This design was run with a modified .lib file in place of the original IHP SG13G2 PDK's. Gate delays, capacitances and power were changed (see the excerpt below), so these are not the results of the original IHP SG13G2. The PDK's .lef, .gds and wire RC files are unchanged.

--- src/rtl/fetch_unit.sv ---
// Instruction-fetch controller: one outstanding req/ack memory fetch, PC write-enable generation,
// IF/ID output register backed by a one-entry skid register for decode stalls.
module fetch_unit #(
  parameter int unsigned ADDR_W = 32,
  parameter int unsigned DATA_W = 32
) (
  input  logic              clk_i,
  input  logic              rst_i,
  input  logic              start_i,
  input  logic [ADDR_W-1:0] pc_i,
  output logic              pcwrite_o,
  input  logic              stall_i,
  input  logic              flush_i,
  output logic              mem_req_o,
  output logic [ADDR_W-1:0] mem_addr_o,
  input  logic              mem_ack_i,
  input  logic [DATA_W-1:0] mem_data_i,
  output logic [DATA_W-1:0] inst_o,
  output logic [ADDR_W-1:0] inst_pc_o,
  output logic              inst_valid_o
);

  typedef enum logic [1:0] {StIdle, StWait, StDrain, StHold} state_e;

  state_e            state_q, state_d;
  logic              mem_req_q, mem_req_d;
  logic [ADDR_W-1:0] mem_addr_q, mem_addr_d;
  logic [DATA_W-1:0] inst_q, inst_d;
  logic [ADDR_W-1:0] inst_pc_q, inst_pc_d;
  logic              inst_valid_q, inst_valid_d;
  logic [DATA_W-1:0] skid_q, skid_d;
  logic [ADDR_W-1:0] skid_pc_q, skid_pc_d;
  logic              acc;

  assign acc       = !inst_valid_q || !stall_i;
  assign pcwrite_o = flush_i || ((state_q == StWait) && mem_ack_i);

  always_comb begin
    state_d      = state_q;
    mem_req_d    = mem_req_q;
    mem_addr_d   = mem_addr_q;
    inst_d       = inst_q;
    inst_pc_d    = inst_pc_q;
    skid_d       = skid_q;
    skid_pc_d    = skid_pc_q;
    // Decode consumes a valid word on every unstalled edge; reloads below override this.
    inst_valid_d = inst_valid_q && stall_i;
    if (flush_i) begin
      inst_valid_d = 1'b0;
    end

    unique case (state_q)
      StIdle: begin
        if (!flush_i && start_i) begin
          mem_addr_d = pc_i;
          mem_req_d  = 1'b1;
          state_d    = StWait;
        end
      end
      StWait: begin
        if (mem_ack_i) begin
          mem_req_d = 1'b0;
          state_d   = StIdle;
          if (!flush_i) begin
            if (acc) begin
              inst_d       = mem_data_i;
              inst_pc_d    = mem_addr_q;
              inst_valid_d = 1'b1;
            end else begin
              skid_d    = mem_data_i;
              skid_pc_d = mem_addr_q;
              state_d   = StHold;
            end
          end
        end else if (flush_i) begin
          state_d = StDrain;
        end
      end
      StDrain: begin
        // Request stays up until the killed fetch is acknowledged; its data is discarded.
        if (mem_ack_i) begin
          mem_req_d = 1'b0;
          state_d   = StIdle;
        end
      end
      StHold: begin
        if (flush_i) begin
          state_d = StIdle;
        end else if (!stall_i) begin
          inst_d       = skid_q;
          inst_pc_d    = skid_pc_q;
          inst_valid_d = 1'b1;
          state_d      = StIdle;
        end
      end
      default: state_d = StIdle;
    endcase
  end

  always_ff @(posedge clk_i) begin
    if (rst_i) begin
      state_q      <= StIdle;
      mem_req_q    <= 1'b0;
      mem_addr_q   <= '0;
      inst_q       <= '0;
      inst_pc_q    <= '0;
      inst_valid_q <= 1'b0;
      skid_q       <= '0;
      skid_pc_q    <= '0;
    end else begin
      state_q      <= state_d;
      mem_req_q    <= mem_req_d;
      mem_addr_q   <= mem_addr_d;
      inst_q       <= inst_d;
      inst_pc_q    <= inst_pc_d;
      inst_valid_q <= inst_valid_d;
      skid_q       <= skid_d;
      skid_pc_q    <= skid_pc_d;
    end
  end

  assign mem_req_o    = mem_req_q;
  assign mem_addr_o   = mem_addr_q;
  assign inst_o       = inst_q;
  assign inst_pc_o    = inst_pc_q;
  assign inst_valid_o = inst_valid_q;

endmodule

--- config.mk ---
export PLATFORM = ihp-sg13g2
export DESIGN_NAME = fetch_unit
export DESIGN_NICKNAME = d
export VERILOG_FILES = /design/src/rtl/fetch_unit.sv
export SDC_FILE = /design/constraint.sdc
export NUM_CORES = 1
export LEC_CHECK = 0
export BUFFER_PORTS_ARGS = -buffer_cell sg13g2_buf_4
export CORE_MARGIN = 25
export CORE_UTILIZATION = 55
export DETAILED_ROUTE_END_ITERATION = 10
export LIB_FILES = /design/modified/sg13g2_stdcell_typ_1p20V_25C.lib
export MAX_ROUTING_LAYER = Metal4
export PLACE_DENSITY = 0.82
export RECOVER_POWER = 50
export SETUP_SLACK_MARGIN = 0.2
export SYNTH_ARGS = -nofsm -noshare
export SYNTH_HDL_FRONTEND = slang
export SYNTH_SLANG_ARGS = --single-unit
--- constraint.sdc ---
create_clock -name clk_i -period 2.31 [get_ports clk_i]
set_input_delay 0.3465 -clock clk_i [delete_from_list [all_inputs] [get_ports clk_i]]
set_output_delay 0.3465 -clock clk_i [all_outputs]
set_load 0.005 [all_outputs]
--- ihp-sg13g2_excerpts/config.mk ---
# From ihp-sg13g2/config.mk (excerpt)
# The design's config.mk overrides what is set with ?=.
export DONT_USE_CELLS += \
sg13g2_lgcp_1 \
sg13g2_sighold \
sg13g2_slgcp_1 \
sg13g2_dfrbp_2
export IO_PLACER_V ?= Metal2
export IO_PLACER_H ?= Metal3
export MIN_ROUTING_LAYER    ?= Metal2
export MAX_ROUTING_LAYER    ?= Metal5
--- ihp-sg13g2_excerpts/tech.lef ---
# From ihp-sg13g2/lef/sg13g2_tech.lef (excerpt)
LAYER Metal2
  TYPE ROUTING ;
  DIRECTION VERTICAL ;
  PITCH 0.48 ;
  WIDTH 0.20 ;
END Metal2
LAYER Metal3
  TYPE ROUTING ;
  DIRECTION HORIZONTAL ;
  PITCH 0.42 ;
  WIDTH 0.20 ;
END Metal3
LAYER Metal4
  TYPE ROUTING ;
  DIRECTION VERTICAL ;
  PITCH 0.48 ;
  WIDTH 0.20 ;
END Metal4
LAYER Metal5
  TYPE ROUTING ;
  DIRECTION HORIZONTAL ;
  PITCH 0.42 ;
  WIDTH 0.20 ;
END Metal5
# From ihp-sg13g2/lef/sg13g2_stdcell.lef (excerpt)
SITE CoreSite
  CLASS CORE ;
  SIZE 0.48 BY 3.78 ;
END CoreSite
--- ihp-sg13g2_excerpts/setRC.tcl ---
# From ihp-sg13g2/setRC.tcl (excerpt)
# Resistance in kohm and capacitance in pF, per um of wire. Final timing uses extracted values instead.
set_layer_rc -layer Metal2 -resistance 2.53519E-03 -capacitance 1.69121E-04
set_layer_rc -layer Metal3 -resistance 1.54329E-03 -capacitance 1.82832E-04
set_layer_rc -layer Metal4 -resistance 6.31424E-04 -capacitance 1.66454E-04
set_layer_rc -layer Metal5 -resistance 6.84051E-04 -capacitance 8.57431E-05
set_wire_rc -signal -resistance 2.07259E-03 -capacitance 1.73072E-04
set_wire_rc -clock -resistance 2.48603E-03 -capacitance 1.44812E-04
--- ihp-sg13g2_excerpts/modified/cells.lib ---
/* modified .lib: these are not the original PDK's values */
/* An excerpt, not the whole library; the values are the modified ones that the flow read. Cells:
   for some kinds of gate, the type with the most instances after synthesis (run 1). Some cells of
   the worst setup path after synthesis (run 1) are included. Delay tables are given for some arcs
   of that path, cut to the rows and columns near its slews and loads. Further tables are examples,
   with their first few index points only. Other cells, attributes and tables are omitted. */
/* /design/modified/sg13g2_stdcell_typ_1p20V_25C.lib (modified) */
library (sg13g2_stdcell_typ_1p20V_25C) {
  delay_model : table_lookup;
  capacitive_load_unit (1,pf);
  leakage_power_unit : "1pW";
  time_unit : "1ns";
  voltage_unit : "1V";
  input_threshold_pct_fall : 50;
  input_threshold_pct_rise : 50;
  nom_voltage : 1.2;
  output_threshold_pct_fall : 50;
  output_threshold_pct_rise : 50;
  slew_lower_threshold_pct_fall : 20;
  slew_lower_threshold_pct_rise : 20;
  slew_upper_threshold_pct_fall : 80;
  slew_upper_threshold_pct_rise : 80;
  power_lut_template (POWER_7x7ds1) {
    variable_1 : input_transition_time;
    variable_2 : total_output_net_capacitance;
  }
  lu_table_template (TIMING_DELAY_7x7ds1) {
    variable_1 : input_net_transition;
    variable_2 : total_output_net_capacitance;
  }
  power_lut_template (passive_POWER_7x1ds1) {
    variable_1 : input_transition_time;
  }
  cell (sg13g2_a21oi_1) {
    area : 9.072;
    cell_leakage_power : 77.8444;
    pin (Y) {
      direction : "output";
      function : "!((A1*A2)+B1)";
      timing () {
        related_pin : "A1";
        timing_sense : negative_unate;
        timing_type : combinational;
        cell_rise (TIMING_DELAY_7x7ds1) {
          index_1 ("0.0186, 0.0966");
          index_2 ("0.001, 0.0234, 0.039");
          values ( \
            "0.0370591, 0.141175, 0.212301", \
            "0.0573918, 0.166818, 0.238279" \
          );
        }
      }
    }
    pin (A1) {
      direction : "input";
      capacitance : 0.00313448;
    }
    pin (A2) {
      direction : "input";
      capacitance : 0.00317147;
    }
    pin (B1) {
      direction : "input";
      capacitance : 0.00299342;
    }
  }
  cell (sg13g2_and3_2) {
    area : 12.7008;
    pin (X) {
      direction : "output";
      function : "(A*B*C)";
      timing () {
        related_pin : "A";
        timing_sense : positive_unate;
        timing_type : combinational;
        cell_rise (TIMING_DELAY_7x7ds1) {
          index_1 ("0.0186, 0.0966");
          index_2 ("0.001, 0.0468, 0.078");
          values ( \
            "0.1524, 0.272869, 0.33512", \
            "0.199493, 0.320869, 0.382669" \
          );
        }
      }
    }
    pin (A) {
      direction : "input";
      capacitance : 0.00306535;
    }
    pin (B) {
      direction : "input";
      capacitance : 0.00302875;
    }
    pin (C) {
      direction : "input";
      capacitance : 0.00303341;
    }
  }
  cell (sg13g2_and4_1) {
    area : 14.5152;
    cell_leakage_power : 97.2218;
    pin (X) {
      direction : "output";
      function : "(A*B*C*D)";
    }
    pin (A) {
      direction : "input";
      capacitance : 0.00284372;
    }
    pin (B) {
      direction : "input";
      capacitance : 0.00299495;
    }
    pin (C) {
      direction : "input";
      capacitance : 0.00298943;
    }
    pin (D) {
      direction : "input";
      capacitance : 0.00299898;
    }
  }
  cell (sg13g2_buf_1) {
    area : 7.2576;
    cell_leakage_power : 77.2219;
    pin (X) {
      direction : "output";
      function : "A";
    }
    pin (A) {
      direction : "input";
      capacitance : 0.00316875;
    }
  }
  cell (sg13g2_buf_16) {
    area : 45.36;
    pin (X) {
      direction : "output";
      function : "A";
      timing () {
        related_pin : "A";
        timing_sense : positive_unate;
        timing_type : combinational;
        cell_rise (TIMING_DELAY_7x7ds1) {
          index_1 ("0.0186, 0.0966, 0.174");
          index_2 ("0.001, 0.3744");
          values ( \
            "0.0503726, 0.116948", \
            "0.084249, 0.151898", \
            "0.106223, 0.175687" \
          );
        }
      }
    }
    pin (A) {
      direction : "input";
      capacitance : 0.0238699;
    }
  }
  cell (sg13g2_dfrbpq_1) {
    area : 48.9888;
    cell_leakage_power : 250.153;
    pin (Q) {
      direction : "output";
      function : "IQ";
      timing () {
        related_pin : "CLK";
        timing_sense : non_unate;
        timing_type : rising_edge;
        cell_rise (TIMING_DELAY_7x7ds1) {
          index_1 ("0.0186, 0.0966, 0.174");
          index_2 ("0.001, 0.0234, 0.039");
          values ( \
            "0.142244, 0.201616, 0.241034", \
            "0.176434, 0.236329, 0.275852", \
            "0.199792, 0.259578, 0.299091" \
          );
        }
      }
    }
    pin (CLK) {
      direction : "input";
      capacitance : 0.00299125;
      internal_power () {
        rise_power (passive_POWER_7x1ds1) {
          index_1 ("0.0186, 0.0966, 0.174");
          values ( \
            "0.0086165, 0.00831519, 0.00833578" \
          );
        }
      }
    }
    pin (D) {
      direction : "input";
      capacitance : 0.00153319;
    }
    pin (RESET_B) {
      direction : "input";
      capacitance : 0.00549359;
    }
    ff (IQ,IQN) {
      clear : "RESET_B'";
      clocked_on : "CLK";
      next_state : "D";
    }
  }
  cell (sg13g2_inv_1) {
    area : 5.4432;
    cell_leakage_power : 33.3917;
    pin (Y) {
      direction : "output";
      function : "!(A)";
      timing () {
        related_pin : "A";
        timing_sense : negative_unate;
        timing_type : combinational;
        cell_rise (TIMING_DELAY_7x7ds1) {
          index_1 ("0.0186, 0.0966, 0.174");
          index_2 ("0.001, 0.0234, 0.039");
          values ( \
            "0.0203591, 0.0840479, 0.126856", \
            "0.0394351, 0.126105, 0.170619", \
            "0.0489647, 0.15942, 0.209125" \
          );
        }
      }
    }
    pin (A) {
      direction : "input";
      capacitance : 0.00358431;
    }
  }
  cell (sg13g2_mux2_1) {
    area : 18.144;
    cell_leakage_power : 110.853;
    pin (X) {
      direction : "output";
      function : "(!S*A0)+(S*A1)";
      timing () {
        related_pin : "A0";
        timing_sense : positive_unate;
        timing_type : combinational;
        cell_rise (TIMING_DELAY_7x7ds1) {
          index_1 ("0.0186, 0.0966");
          index_2 ("0.001, 0.0234, 0.039");
          values ( \
            "0.0979808, 0.185564, 0.240616", \
            "0.142025, 0.230021, 0.285192" \
          );
        }
      }
      internal_power () {
        related_pin : "S";
        rise_power (POWER_7x7ds1) {
          index_1 ("0.0186, 0.0966, 0.174");
          index_2 ("0.001, 0.0234, 0.039");
          values ( \
            "0.00653527, 0.00680931, 0.00682911", \
            "0.00646951, 0.00672965, 0.00677169", \
            "0.00644705, 0.00665621, 0.00670056" \
          );
        }
      }
    }
    pin (A0) {
      direction : "input";
      capacitance : 0.00336447;
    }
    pin (A1) {
      direction : "input";
      capacitance : 0.00349038;
    }
    pin (S) {
      direction : "input";
      capacitance : 0.00611088;
    }
  }
  cell (sg13g2_nand2_1) {
    area : 7.2576;
    cell_leakage_power : 38.9979;
    pin (Y) {
      direction : "output";
      function : "!(A*B)";
      timing () {
        related_pin : "A";
        timing_sense : negative_unate;
        timing_type : combinational;
        cell_rise (TIMING_DELAY_7x7ds1) {
          index_1 ("0.0186, 0.0966, 0.174");
          index_2 ("0.001, 0.0234, 0.039");
          values ( \
            "0.0179472, 0.0686196, 0.102776", \
            "0.0345274, 0.102315, 0.13769", \
            "0.0428016, 0.129013, 0.168613" \
          );
        }
      }
      internal_power () {
        related_pin : "B";
        rise_power (POWER_7x7ds1) {
          index_1 ("0.0186, 0.0966, 0.174");
          index_2 ("0.001, 0.0234");
          values ( \
            "0.0015537, 0.00167122", \
            "0.00143219, 0.00156279", \
            "0.00152486, 0.00151367" \
          );
        }
      }
    }
    pin (A) {
      direction : "input";
      capacitance : 0.00279935;
    }
    pin (B) {
      direction : "input";
      capacitance : 0.00288878;
    }
  }
  cell (sg13g2_nor2_1) {
    area : 7.2576;
    cell_leakage_power : 44.7787;
    pin (Y) {
      direction : "output";
      function : "!(A+B)";
    }
    pin (A) {
      direction : "input";
      capacitance : 0.00304068;
    }
    pin (B) {
      direction : "input";
      capacitance : 0.00291906;
    }
  }
  cell (sg13g2_nor2_2) {
    area : 10.8864;
    pin (Y) {
      direction : "output";
      function : "!(A+B)";
      timing () {
        related_pin : "B";
        timing_sense : negative_unate;
        timing_type : combinational;
        cell_fall (TIMING_DELAY_7x7ds1) {
          index_1 ("0.0186, 0.0966, 0.174");
          index_2 ("0.001, 0.0234, 0.039");
          values ( \
            "0.0213377, 0.0514192, 0.0702593", \
            "0.041724, 0.0940138, 0.118195", \
            "0.0524683, 0.121893, 0.152824" \
          );
        }
      }
    }
    pin (A) {
      direction : "input";
      capacitance : 0.00580332;
    }
    pin (B) {
      direction : "input";
      capacitance : 0.00560432;
    }
  }
  cell (sg13g2_nor2b_1) {
    area : 9.072;
    pin (Y) {
      direction : "output";
      function : "!(A+!B_N)";
      timing () {
        related_pin : "A";
        timing_sense : negative_unate;
        timing_type : combinational;
        cell_rise (TIMING_DELAY_7x7ds1) {
          index_1 ("0.0186, 0.0966");
          index_2 ("0.001, 0.0234");
          values ( \
            "0.0381478, 0.181535", \
            "0.0629144, 0.219629" \
          );
        }
      }
    }
    pin (A) {
      direction : "input";
      capacitance : 0.00292348;
    }
    pin (B_N) {
      direction : "input";
      capacitance : 0.00226593;
    }
  }
  cell (sg13g2_nor3_2) {
    area : 16.3296;
    pin (Y) {
      direction : "output";
      function : "!(A+B+C)";
      timing () {
        related_pin : "B";
        timing_sense : negative_unate;
        timing_type : combinational;
        cell_rise (TIMING_DELAY_7x7ds1) {
          index_1 ("0.0186, 0.0966");
          index_2 ("0.001, 0.0468, 0.078");
          values ( \
            "0.0698733, 0.290947, 0.439177", \
            "0.0963831, 0.322367, 0.471182" \
          );
        }
      }
    }
    pin (A) {
      direction : "input";
      capacitance : 0.00575969;
    }
    pin (B) {
      direction : "input";
      capacitance : 0.0057518;
    }
    pin (C) {
      direction : "input";
      capacitance : 0.00557185;
    }
  }
  cell (sg13g2_o21ai_1) {
    area : 9.072;
    cell_leakage_power : 67.1192;
    pin (Y) {
      direction : "output";
      function : "!((A1+A2)*B1)";
      timing () {
        related_pin : "A1";
        timing_sense : negative_unate;
        timing_type : combinational;
        cell_rise (TIMING_DELAY_7x7ds1) {
          index_1 ("0.0186, 0.0966");
          index_2 ("0.001, 0.0234, 0.039");
          values ( \
            "0.0528048, 0.176665, 0.261477", \
            "0.0753252, 0.202265, 0.287301" \
          );
        }
      }
    }
    pin (A1) {
      direction : "input";
      capacitance : 0.00472017;
    }
    pin (A2) {
      direction : "input";
      capacitance : 0.00467684;
    }
    pin (B1) {
      direction : "input";
      capacitance : 0.00449348;
    }
  }
  cell (sg13g2_or3_1) {
    area : 12.7008;
    cell_leakage_power : 81.6884;
    pin (X) {
      direction : "output";
      function : "(A+B+C)";
      timing () {
        related_pin : "A";
        timing_sense : positive_unate;
        timing_type : combinational;
        cell_rise (TIMING_DELAY_7x7ds1) {
          index_1 ("0.0186, 0.0966");
          index_2 ("0.001, 0.0234, 0.039");
          values ( \
            "0.0639108, 0.130875, 0.174148", \
            "0.104388, 0.171742, 0.214976" \
          );
        }
      }
    }
    pin (A) {
      direction : "input";
      capacitance : 0.00321685;
    }
    pin (B) {
      direction : "input";
      capacitance : 0.00313426;
    }
    pin (C) {
      direction : "input";
      capacitance : 0.00297982;
    }
  }
  cell (sg13g2_tiehi) {
    area : 7.2576;
    cell_leakage_power : 30.1944;
    pin (L_HI) {
      direction : "output";
      function : "1";
    }
  }
}
The following results are with the modified .lib, not the original.
Word-level counts from Yosys, hierarchy flattened
Index checks and enable logic that the tools add are counted.
{"block": "totals", "reg_bits": 164, "output_inout_bits": 99}
{"block": "op_classes", "n_eq_ne": 13, "muxes": 31, "n_bitwise": 2, "reduce_logical": 17}
{"op": "2-to-1 mux 32 bit", "count": 10}
{"op": "case mux 32 bit (2 select lines)", "count": 2}
{"op": "2-to-1 mux 2 bit", "count": 8}
{"op": "inequality test 2 bit, second input constant", "count": 7}
{"op": "2-to-1 mux 1 bit", "count": 8}
{"op": "case mux 2 bit (4 select lines)", "count": 1}
{"op": "AND reduction 4 bit", "count": 2}
{"op": "inequality test 3 bit, second input constant", "count": 2}
{"op": "AND reduction 6 bit", "count": 1}
{"op": "== test 2 bit, second input constant", "count": 2}
{"op": "case mux 1 bit (2 select lines)", "count": 2}
{"op": "nonzero test 2 bit", "count": 2}
{"op": "logical AND 1 bit", "count": 3}
{"op": "logical NOT 1 bit", "count": 3}
{"op": "AND reduction 3 bit", "count": 1}
{"op": "== test 2 x 1 -> 1 bit, second input constant", "count": 1}
{"op": "logical NOT 2 bit", "count": 1}
{"op": "logical OR 1 bit", "count": 2}
{"op": "inequality test 2 x 1 -> 1 bit, second input constant", "count": 1}
{"op": "inverter 1 bit", "count": 2}
{"op": "AND reduction 2 bit", "count": 1}
{"op": "OR reduction 2 bit", "count": 1}

Depth between registers and ports, before layout
Gate-level depths: netlist (run 1).
{"block": "logic_depth", "ltp_word": 6, "ltp_mapped": 7}

Least setup slack after synthesis (run 1)
No wires, ideal clock.
{"block": "synth_timing", "kind": "input to register", "from": "input port flush_i", "to": "register inst_q[0] (netlist: inst_o[0])", "t_arrival_ns": 0.950, "path_slack_ns": 1.242, "cell_stages": 6, "cell_sequence": "nor2b_1 > and3_2 > buf_16 > buf_16 > nor2_2 > nor3_2"}
{"block": "synth_via", "elab_chain_cells": 2}
{"element": "start: declaration", "line": "13", "rtl": "input logic flush_i,"}
{"element": "inequality test 2 bit (no line)"}
{"element": "AND reduction 6 bit (no line) (*)"}
{"element": "end signal: assignment", "line": "114", "rtl": "inst_q <= inst_d;"}
{"element": "end: declaration", "line": "28", "rtl": "logic [DATA_W-1:0] inst_q, inst_d;"}
Mark *: on every way between the ends. The rest lies on a longest branch, timed or not.
A chain may end at the register's enable or synchronous reset.

Worst setup path after layout (run 1)
{"block": "layout_timing", "from": "register state_q[1]", "to": "register skid_pc_q[18]"}
{"block": "layout_via", "elab_chain_cells": 2}
{"element": "start: declaration", "line": "25", "rtl": "state_e state_q, state_d;"}
{"element": "start signal: assignment", "line": "102", "rtl": "state_q <= StIdle;"}
{"element": "start signal: assignment", "line": "111", "rtl": "state_q <= state_d;"}
{"element": "== test 2 x 1 -> 1 bit", "line": "52", "rtl": "unique case (state_q)"}
{"element": "AND reduction 4 bit (no line)"}
{"element": "end signal: assignment", "line": "118", "rtl": "skid_pc_q <= skid_pc_d;"}
{"element": "end: declaration", "line": "32", "rtl": "logic [ADDR_W-1:0] skid_pc_q, skid_pc_d;"}
Every way passes these cells.

The excerpt's cells in the synthesized netlist (run 1)
{"cell": "nand2_1", "count": 196, "total_area_um2": 1422.5}
{"cell": "dfrbpq_1", "count": 164, "total_area_um2": 8034.2}
{"cell": "a21oi_1", "count": 99, "total_area_um2": 898.1}
{"cell": "nor2_1", "count": 70, "total_area_um2": 508.0}
{"cell": "mux2_1", "count": 64, "total_area_um2": 1161.2}
{"cell": "nor3_2", "count": 61, "total_area_um2": 996.1}
{"cell": "nor2_2", "count": 61, "total_area_um2": 664.1}
{"cell": "buf_1", "count": 22, "total_area_um2": 159.7}
{"cell": "buf_16", "count": 8, "total_area_um2": 362.9}
{"cell": "nor2b_1", "count": 3, "total_area_um2": 27.2}
{"cell": "inv_1", "count": 3, "total_area_um2": 16.3}
{"cell": "or3_1", "count": 2, "total_area_um2": 25.4}
{"cell": "o21ai_1", "count": 2, "total_area_um2": 18.1}
{"cell": "and4_1", "count": 1, "total_area_um2": 14.5}
{"cell": "and3_2", "count": 1, "total_area_um2": 12.7}
{"cell": "tiehi", "count": 1, "total_area_um2": 7.3}
{"cell": "types not in the excerpt (13)", "count": 51, "total_area_um2": 703.9}
{"cell": "total", "count": 809, "total_area_um2": 15032.2}

Cell delays on the worst setup path before layout (run 1)
No wires, ideal clock.
{"block": "synth_launch", "kind": "input to register", "port_arrival_ns": 0.3465}
{"cell": "nor2b_1", "arc": "A->Y", "edge_in_out": "fall->rise", "input_slew_ns": 0.0000, "load_cap_pF": 0.0059, "cell_delay_ns": 0.0628}
{"cell": "and3_2", "arc": "A->X", "edge_in_out": "rise->rise", "input_slew_ns": 0.0732, "load_cap_pF": 0.0243, "cell_delay_ns": 0.2469}
{"cell": "buf_16", "arc": "A->X", "edge_in_out": "rise->rise", "input_slew_ns": 0.1020, "load_cap_pF": 0.1576, "cell_delay_ns": 0.1142}
{"cell": "buf_16", "arc": "A->X", "edge_in_out": "rise->rise", "input_slew_ns": 0.0497, "load_cap_pF": 0.0575, "cell_delay_ns": 0.0740}
{"cell": "nor2_2", "arc": "B->Y", "edge_in_out": "rise->fall", "input_slew_ns": 0.0266, "load_cap_pF": 0.0058, "cell_delay_ns": 0.0303}
{"cell": "nor3_2", "arc": "B->Y", "edge_in_out": "fall->rise", "input_slew_ns": 0.0282, "load_cap_pF": 0.0015, "cell_delay_ns": 0.0757}
{"block": "synth_path_end", "t_arrival_ns": 0.9504, "t_required_ns": 2.1924, "path_slack_ns": 1.2420}

The following results are with the modified .lib, not the original.
==> summary.md, run 1 <==
| Metric | Value |
|---|---|
| Final GP Congestion | `0.645` |
| Die footprint | `between 40,000 and 50,000 sq um` |
| Syn-to-layout area delta | `30.9%` |
| CP endpoint kind | `flop` |
| DR WL/cell | `about 25 microns` |
| Vias post-DR | `~6,300` |
| Die W | `about 220 microns` |
| Site Rows | `between 40 and 50` |
| TritonCTS Sinks | `about 160` |
| Antenna-violating nets left | `0` |
| Predominant post-synthesis flop cell | `dfrbpq_1` |
| Cell area power density | `331 nW/um^2` |
| Synth area leader | `dfrbpq_1` |
| Area contributors post-synth | `dfrbpq_1 53%, nand2_1 9.5%, mux2_1 7.7%` |
| Netlist cell types | `29` |
| Yosys top cell area share | `53.4%` |
| Count of final setup violators | `0` |
| Clock buffer depth | `3` |
| Max-fanout violation count | `1` |
| Leakage power | `around 310 nW` |
| Post-CTS sizing | `0` |
| Placed Instances | `approximately 1,200` |
| Total CTS buffers | `49` |
| Hold Fails Final Rpt | `0` |
| CP Launch Type | `flop` |
| # DRC | `0` |
| CTS Root Cell | `buf_8` |
| Outcome | `finished with violations` |
| TNS Setup | `0 ns` |
| Starting Density | `between 50% and 60%` |
| Setup Buffers After CTS | `0` |
| CP arrival | `1.93 ns` |
| Clock tree from TritonCTS | `done` |
| ANT cells | `0` |
| Kind of critical path | `flop to flop` |
| Fin crit share | `approximately 72%` |
| Vert. Die Dim | `about 220 microns` |
| Mapped Cells | `between 800 and 900` |
| Req. time, crit path | `around 2.6 ns` |
| Setup WS pre-CTS | `0.600 ns` |
| Largest net degree at the start of global routing | `17` |
| Worst Path Max Fanout | `8` |
| Seq cells post-synth | `approximately 160` |
| Non-filler cells, final | `between 1,000 and 1,500` |
| Fraction of layout cells with a size suffix above 1 | `approximately 20%` |
| Fmax | `599 MHz` |
| N_taps | `0` |
| CTS clock-pin slew for the worst setup and hold paths | `around 0.020 ns` |
| Max IR drop VDD | `around 5.7 mV` |
| Failing checks | `fanout limit` |
| Core footprint | `approximately 27,000 sq um` |
| Nets | `between 1,000 and 1,500` |
| Io pins | `169` |
| Relative slew slack | `76.6%` |
| Sequential area share after synthesis | `between 50% and 60%` |
| Hold buffers post-CTS | `0` |
| Mapped Avg Cell Area | `between 15 and 20 sq um` |
| Max-Cap Viols | `0` |
| Worst Tran Pin Value | `0.587 ns` |
| Total Routed Length | `about 30,000 microns` |
| Slew Viols, Final | `0` |
| Min Tclk post-route | `approximately 1.7 ns` |
| Syn. warnings | `1` |
| Total track usage | `between 10% and 20%` |
| Most common library cells after synthesis | `196 x nand2_1, 164 x dfrbpq_1, 99 x a21oi_1` |
| Top-count cell post-synth | `nand2_1` |
| Vias in the first global route | `approximately 6,700` |
| RSZ-0062 raised after global routing | `false` |
| Skew-Pair Late Insertion Delay | `about 0.38 ns` |
| Grt total ovfl | `0` |
| Mapped Area | `around 15,000 sq um` |
| Skew final | `0.00677 ns` |
| Post-DR vias/cell | `around 5.2` |
| First-pass GRT wire length | `45,800 microns` |
| Hold Path Class | `primary input to flop` |
| Iter 0 DRT Violations | `between 300 and 400` |
| Initial antenna violation count | `0` |
| DP HPWL | `23,500 microns` |
| Port bufs | `168` |
| Worst setup margin | `0.639 ns` |
| Drt first pass iters | `4` |
| H-tree depth | `5` |
[per-stage QoR]
step / utilization [%] / hold slack (ns) / power [mW] / cell area (sq um)
finish: 73.5 / 0.109 / 6.50 / 19700
global route: 73.5 / 0.0748 / 6.72 / 19700
CTS: 73.9 / 0.0861 / 6.57 / 19800
detailed placement: 68.1 / 0.252 / 3.76 / 18200
global placement: 68.1 / 0.247 / 3.74 / 18200
floorplan: - / 0.241 / 3.53 / 16200
[routing by layer]
metal	wire length, microns	vias up	global-route usage [%]
Metal1	-	3451	-
Metal2	17000	2800	22.5
Metal3	12400	82	12.8
Metal4	539	0	0
Metal5	0	-	-
[final timing paths]
kind	from	to	slack [ns]	cells past startpoint
max	state_q[1]$_SDFFE_PP0P_	skid_pc_q[18]$_SDFFE_PP0P_	0.64	7
max reg2reg	state_q[1]$_SDFFE_PP0P_	skid_pc_q[18]$_SDFFE_PP0P_	0.64	7
min reg2reg	skid_pc_q[25]$_SDFFE_PP0P_	skid_pc_q[25]$_SDFFE_PP0P_	0.26	2
min	pc_i[20]	mem_addr_o[20]$_SDFFE_PP0P_	0.11	3
[where the power goes]
group	total [mW]	internal, mW	switching, mW
registers	3.18	3.12	0.0576
logic	0.532	0.239	0.293
clock network	2.80	1.71	1.09
total	6.50	5.06	1.44
[kinds of logic (layout without fill, tap and decap cells)]
logic type / Yosys count / count (layout) / share of synthesized area, %
simple gates: 410 / 410 / 25.4
compound gates: 104 / 104 / 6.34
buf+inv: 65 / 307 / 6.92
other cells: 1 / 164 / 0.0483
mux: 65 / 65 / 7.86
flops: 164 / 164 / 53.4
[layout by cell type, fill, tap and decap left out, types with 2 or more instances in the layout]
| cell | n |
|---|---|
| nor3_2 | 60 |
| buf_1 | 98 |
| tiehi | 164 |
| dfrbpq_1 | 164 |
| dlygate4sd2_1 | 87 |
| a22oi_1 | 2 |
| o21ai_1 | 2 |
| nor2_1 | 71 |
| buf_4 | 70 |
| or3_1 | 2 |
| nor2b_1 | 3 |
| nor3_1 | 6 |
| buf_8 | 33 |
| nand2b_1 | 4 |
| nor2_2 | 60 |
| buf_16 | 16 |
| inv_1 | 3 |
| nand2_1 | 196 |
| a21oi_1 | 99 |
| nand3b_1 | 2 |
| mux2_1 | 64 |
[area by class of cell]
cell class	count	area (sq um)
multi-input combinational	579	5940
sequential	164	8030
clock buffer	53	1530
tie	164	1190
fill	1166	7090
inverter	3	16.3
timing repair buffer	251	2960
[registers in the layout (all words and copies together) (netlist names)]
signal / count
inst_pc_o: 32
mem_req_o: 1
skid_q: 32
skid_pc_q: 32
state_q: 2
mem_addr_o: 32
inst_valid_o: 1
inst_o: 32
[critical path, stage by stage (launching register included)]
cell and delay (ns):
dfrbpq_1 0.17, buf_1 0.14, nand3b_1 0.15, nor3_1 0.51
buf_1 0.26, buf_1 0.18, nand2_1 0.08, a21oi_1 0.07
Power figures use the tool's default switching activity.
==> run 2, diff against run 1 <==
--- a/config.mk
+++ b/config.mk
@@ -7,11 +7,11 @@
 export LEC_CHECK = 0
 export BUFFER_PORTS_ARGS = -buffer_cell sg13g2_buf_4
 export CORE_MARGIN = 25
-export CORE_UTILIZATION = 55
+export CORE_UTILIZATION = 51
 export DETAILED_ROUTE_END_ITERATION = 10
 export LIB_FILES = /design/modified/sg13g2_stdcell_typ_1p20V_25C.lib
 export MAX_ROUTING_LAYER = Metal4
-export PLACE_DENSITY = 0.82
+export PLACE_DENSITY = 0.8
 export RECOVER_POWER = 50
 export SETUP_SLACK_MARGIN = 0.2
 export SYNTH_ARGS = -nofsm -noshare
==> constraint.sdc (replaced) <==
create_clock -name clk_i -period 1.5 [get_ports clk_i]
set_input_delay 0.225 -clock clk_i [delete_from_list [all_inputs] [get_ports clk_i]]
set_output_delay 0.225 -clock clk_i [all_outputs]
set_load 0.005 [all_outputs]
The following results are with the modified .lib, not the original.
==> summary.md, run 2 (synthesis gave the netlist of run 1 again) <==
| Metric | Value |
|---|---|
| Outcome | `finished with violations` |
| Failing checks | `fanout limit` |
| Grt total ovfl | `0` |
| Reg2Reg Setup Slack | `between 0.2 and 0.25 ns` |
| Clock tree from TritonCTS | `done` |
| Clock buffer depth | `3` |
| Req. time, crit path | `around 1.8 ns` |
| Critical path's largest stage delay | `0.23 ns` |
| CTS Root Cell | `buf_8` |
| Cell area power density | `about 500 nW/um^2` |
| Max IR drop VDD | `9.96 mV` |
| DP HPWL | `between 20,000 and 25,000 microns` |
| Worst Tran Pin Value | `roughly 0.28 ns` |
| Die footprint | `between 40,000 and 50,000 sq um` |
| Hold Path Class | `primary input to flop` |
| Vias post-DR | `~6,800` |
| Max-fanout violation count | `1` |
| TNS Setup | `0 ns` |
| Antenna-violating nets left | `0` |
| Hold path cells | `3` |
| Fraction of layout cells with a size suffix above 1 | `20.5%` |
| Final GP Congestion | `~0.66` |
| Initial antenna violation count | `0` |
| Vert. Die Dim | `about 220 microns` |
| Worst Path Max Fanout | `8` |
| CTS clock-pin slew for the worst setup and hold paths | `roughly 0.02 ns` |
| CP endpoint kind | `flop` |
| First-pass GRT wire length | `50,500 microns` |
| Logic pwr share | `9.4%` |
| Io pins | `169` |
| Cell count of the worst reg-to-reg path | `8` |
| Largest net degree at the start of global routing | `17` |
| ANT cells | `0` |
| N_taps | `0` |
| TritonCTS Sinks | `roughly 160` |
| Count of final setup violators | `0` |
| Site Rows | `45` |
| CP arrival | `between 1.5 and 2 ns` |
| Total CTS buffers | `approximately 50` |
| Commonest non-fill, non-tap cells in the layout | `197 x nand2_1, 164 x dfrbpq_1, 164 x tiehi` |
| CP max stage cell | `and2_1` |
| DR WL/cell | `approximately 25 microns` |
| Max-Cap Viols | `0` |
| Net switching power figure | `~2.3 mW` |
| Placed Instances | `around 1,200` |
| Nets | `1,358` |
| Starting Density | `about half` |
| Skew final | `about 0.0059 ns` |
| Layout fillers | `between 1,000 and 1,500` |
| Fmax | `771 MHz` |
| H-tree depth | `5` |
| Iter 0 DRT Violations | `approximately 280` |
| Skew-Pair Late Insertion Delay | `between 0.3 and 0.4 ns` |
| Drt first pass iters | `6` |
| Leakage power | `~370 nW` |
| Post-DR vias/cell | `5.25` |
| Fin crit share | `between 80% and 90%` |
| # DRC | `0` |
| Min Tclk post-route | `roughly 1.3 ns` |
| CP Launch Type | `flop` |
| Sw Share | `between 20% and 30%` |
| Core footprint | `between 20,000 and 30,000 sq um` |
| Clock share of power | `42.5%` |
| Port bufs | `roughly 170` |
| Slew Viols, Final | `0` |
| Reg power frac | `about 48%` |
| Syn-to-layout area delta | `39.0%` |
| Most common cell after layout, fill and taps aside | `nand2_1` |
| Kind of critical path | `flop to flop` |
| Die W | `around 220 microns` |
| Relative slew slack | `about nine tenths` |
| Total Routed Length | `about 33,000 microns` |
| Non-filler cells, final | `1,290` |
| Pint | `roughly 7.9 mW` |
| Total track usage | `12.4%` |
| RSZ-0062 raised after global routing | `true` |
| Vias in the first global route | `roughly 7,300` |
| Post-layout power | `roughly 10 mW` |
| Hold Fails Final Rpt | `0` |
| Worst-path cell chain | `buf_1 > nor2_1 > and2_1 > buf_8 > buf_4 > buf_2 > nand2_1 > a21oi_1` |
## run 2: cell types whose count changed in the layout (fill, tap and decap cells not counted), sizes merged
cell	previous run	this run
dlygate4sd3	0	61
buf	217	230
dlygate4sd2	87	89
## run 2: layout make-up
cell class	instances	area, sq um	share of cell area, %
Multi-Input combinational cell	579	5920	28.3
Sequential cell	164	8030	38.5
Inverter	3	16.3	0.0782
Tie cell	164	1190	5.70
Timing Repair Buffer	327	4200	20.1
Clock buffer	53	1530	7.34
## run 2: power groups by stage
stage	registers, mW	logic, mW	clock network (mW)
after global routing	4.91	1.05	4.57
after CTS	4.91	0.973	4.38
after global placement	4.94	0.853	0
after floorplan	4.91	0.530	0
final	4.89	0.960	4.32
after detailed placement	4.95	0.873	0
## run 2: timing repair
action / in CTS / in global routing
setup buffers: 0 / 4
pin swaps: 0 / 2
cloned: 0 / 0
endpoints found under the hold margin: 61 / 0
gates resized for setup: 1 / 6
setup endpoints to repair: 1 / 33
hold buffers: 61 / 0
## run 2: path summary, 6_finish.rpt
path | from | endpoint
hold reg to reg | skid_pc_q[26]$_SDFFE_PP0P_ | skid_pc_q[26]$_SDFFE_PP0P_
setup / recovery | state_q[1]$_SDFFE_PP0P_ | mem_addr_o[9]$_SDFFE_PP0P_
hold / removal | pc_i[2] | mem_addr_o[2]$_SDFFE_PP0P_
setup reg to reg | state_q[1]$_SDFFE_PP0P_ | mem_addr_o[9]$_SDFFE_PP0P_
## run 2: through the flow
step	instance area (sq um)	setup slack [ns]	hold slack (ns)	utilization (%)
floorplan	16200	0.475	0.241	-
global placement	18400	0.256	0.247	63.4
detailed placement	18400	0.215	0.251	63.4
CTS	21000	0.207	0.000599	72.1
global route	20900	0.101	0.000319	71.9
finish	20900	0.203	0.0110	71.9
## run 2: critical path, delay by kind of cell, from the launching register on
family | cells | cell delay (ns)
AND/OR/NAND/NOR | 3 | 0.47
flip-flops | 1 | 0.19
buffers and inverters | 4 | 0.44
AO/OA/AOI/OAI | 1 | 0.06
## run 2: layer usage
metal   GRT usage (%)  routed length (microns)  share of wire [%]  vias to the layer above
Metal4          0.317                      931                2.9                        0
Metal3           13.1                    13100                 40                      111
Metal2           23.6                    18600                 57                     3056
Metal1              -                        -                  -                     3602
Metal5              -                        0                  0                        -
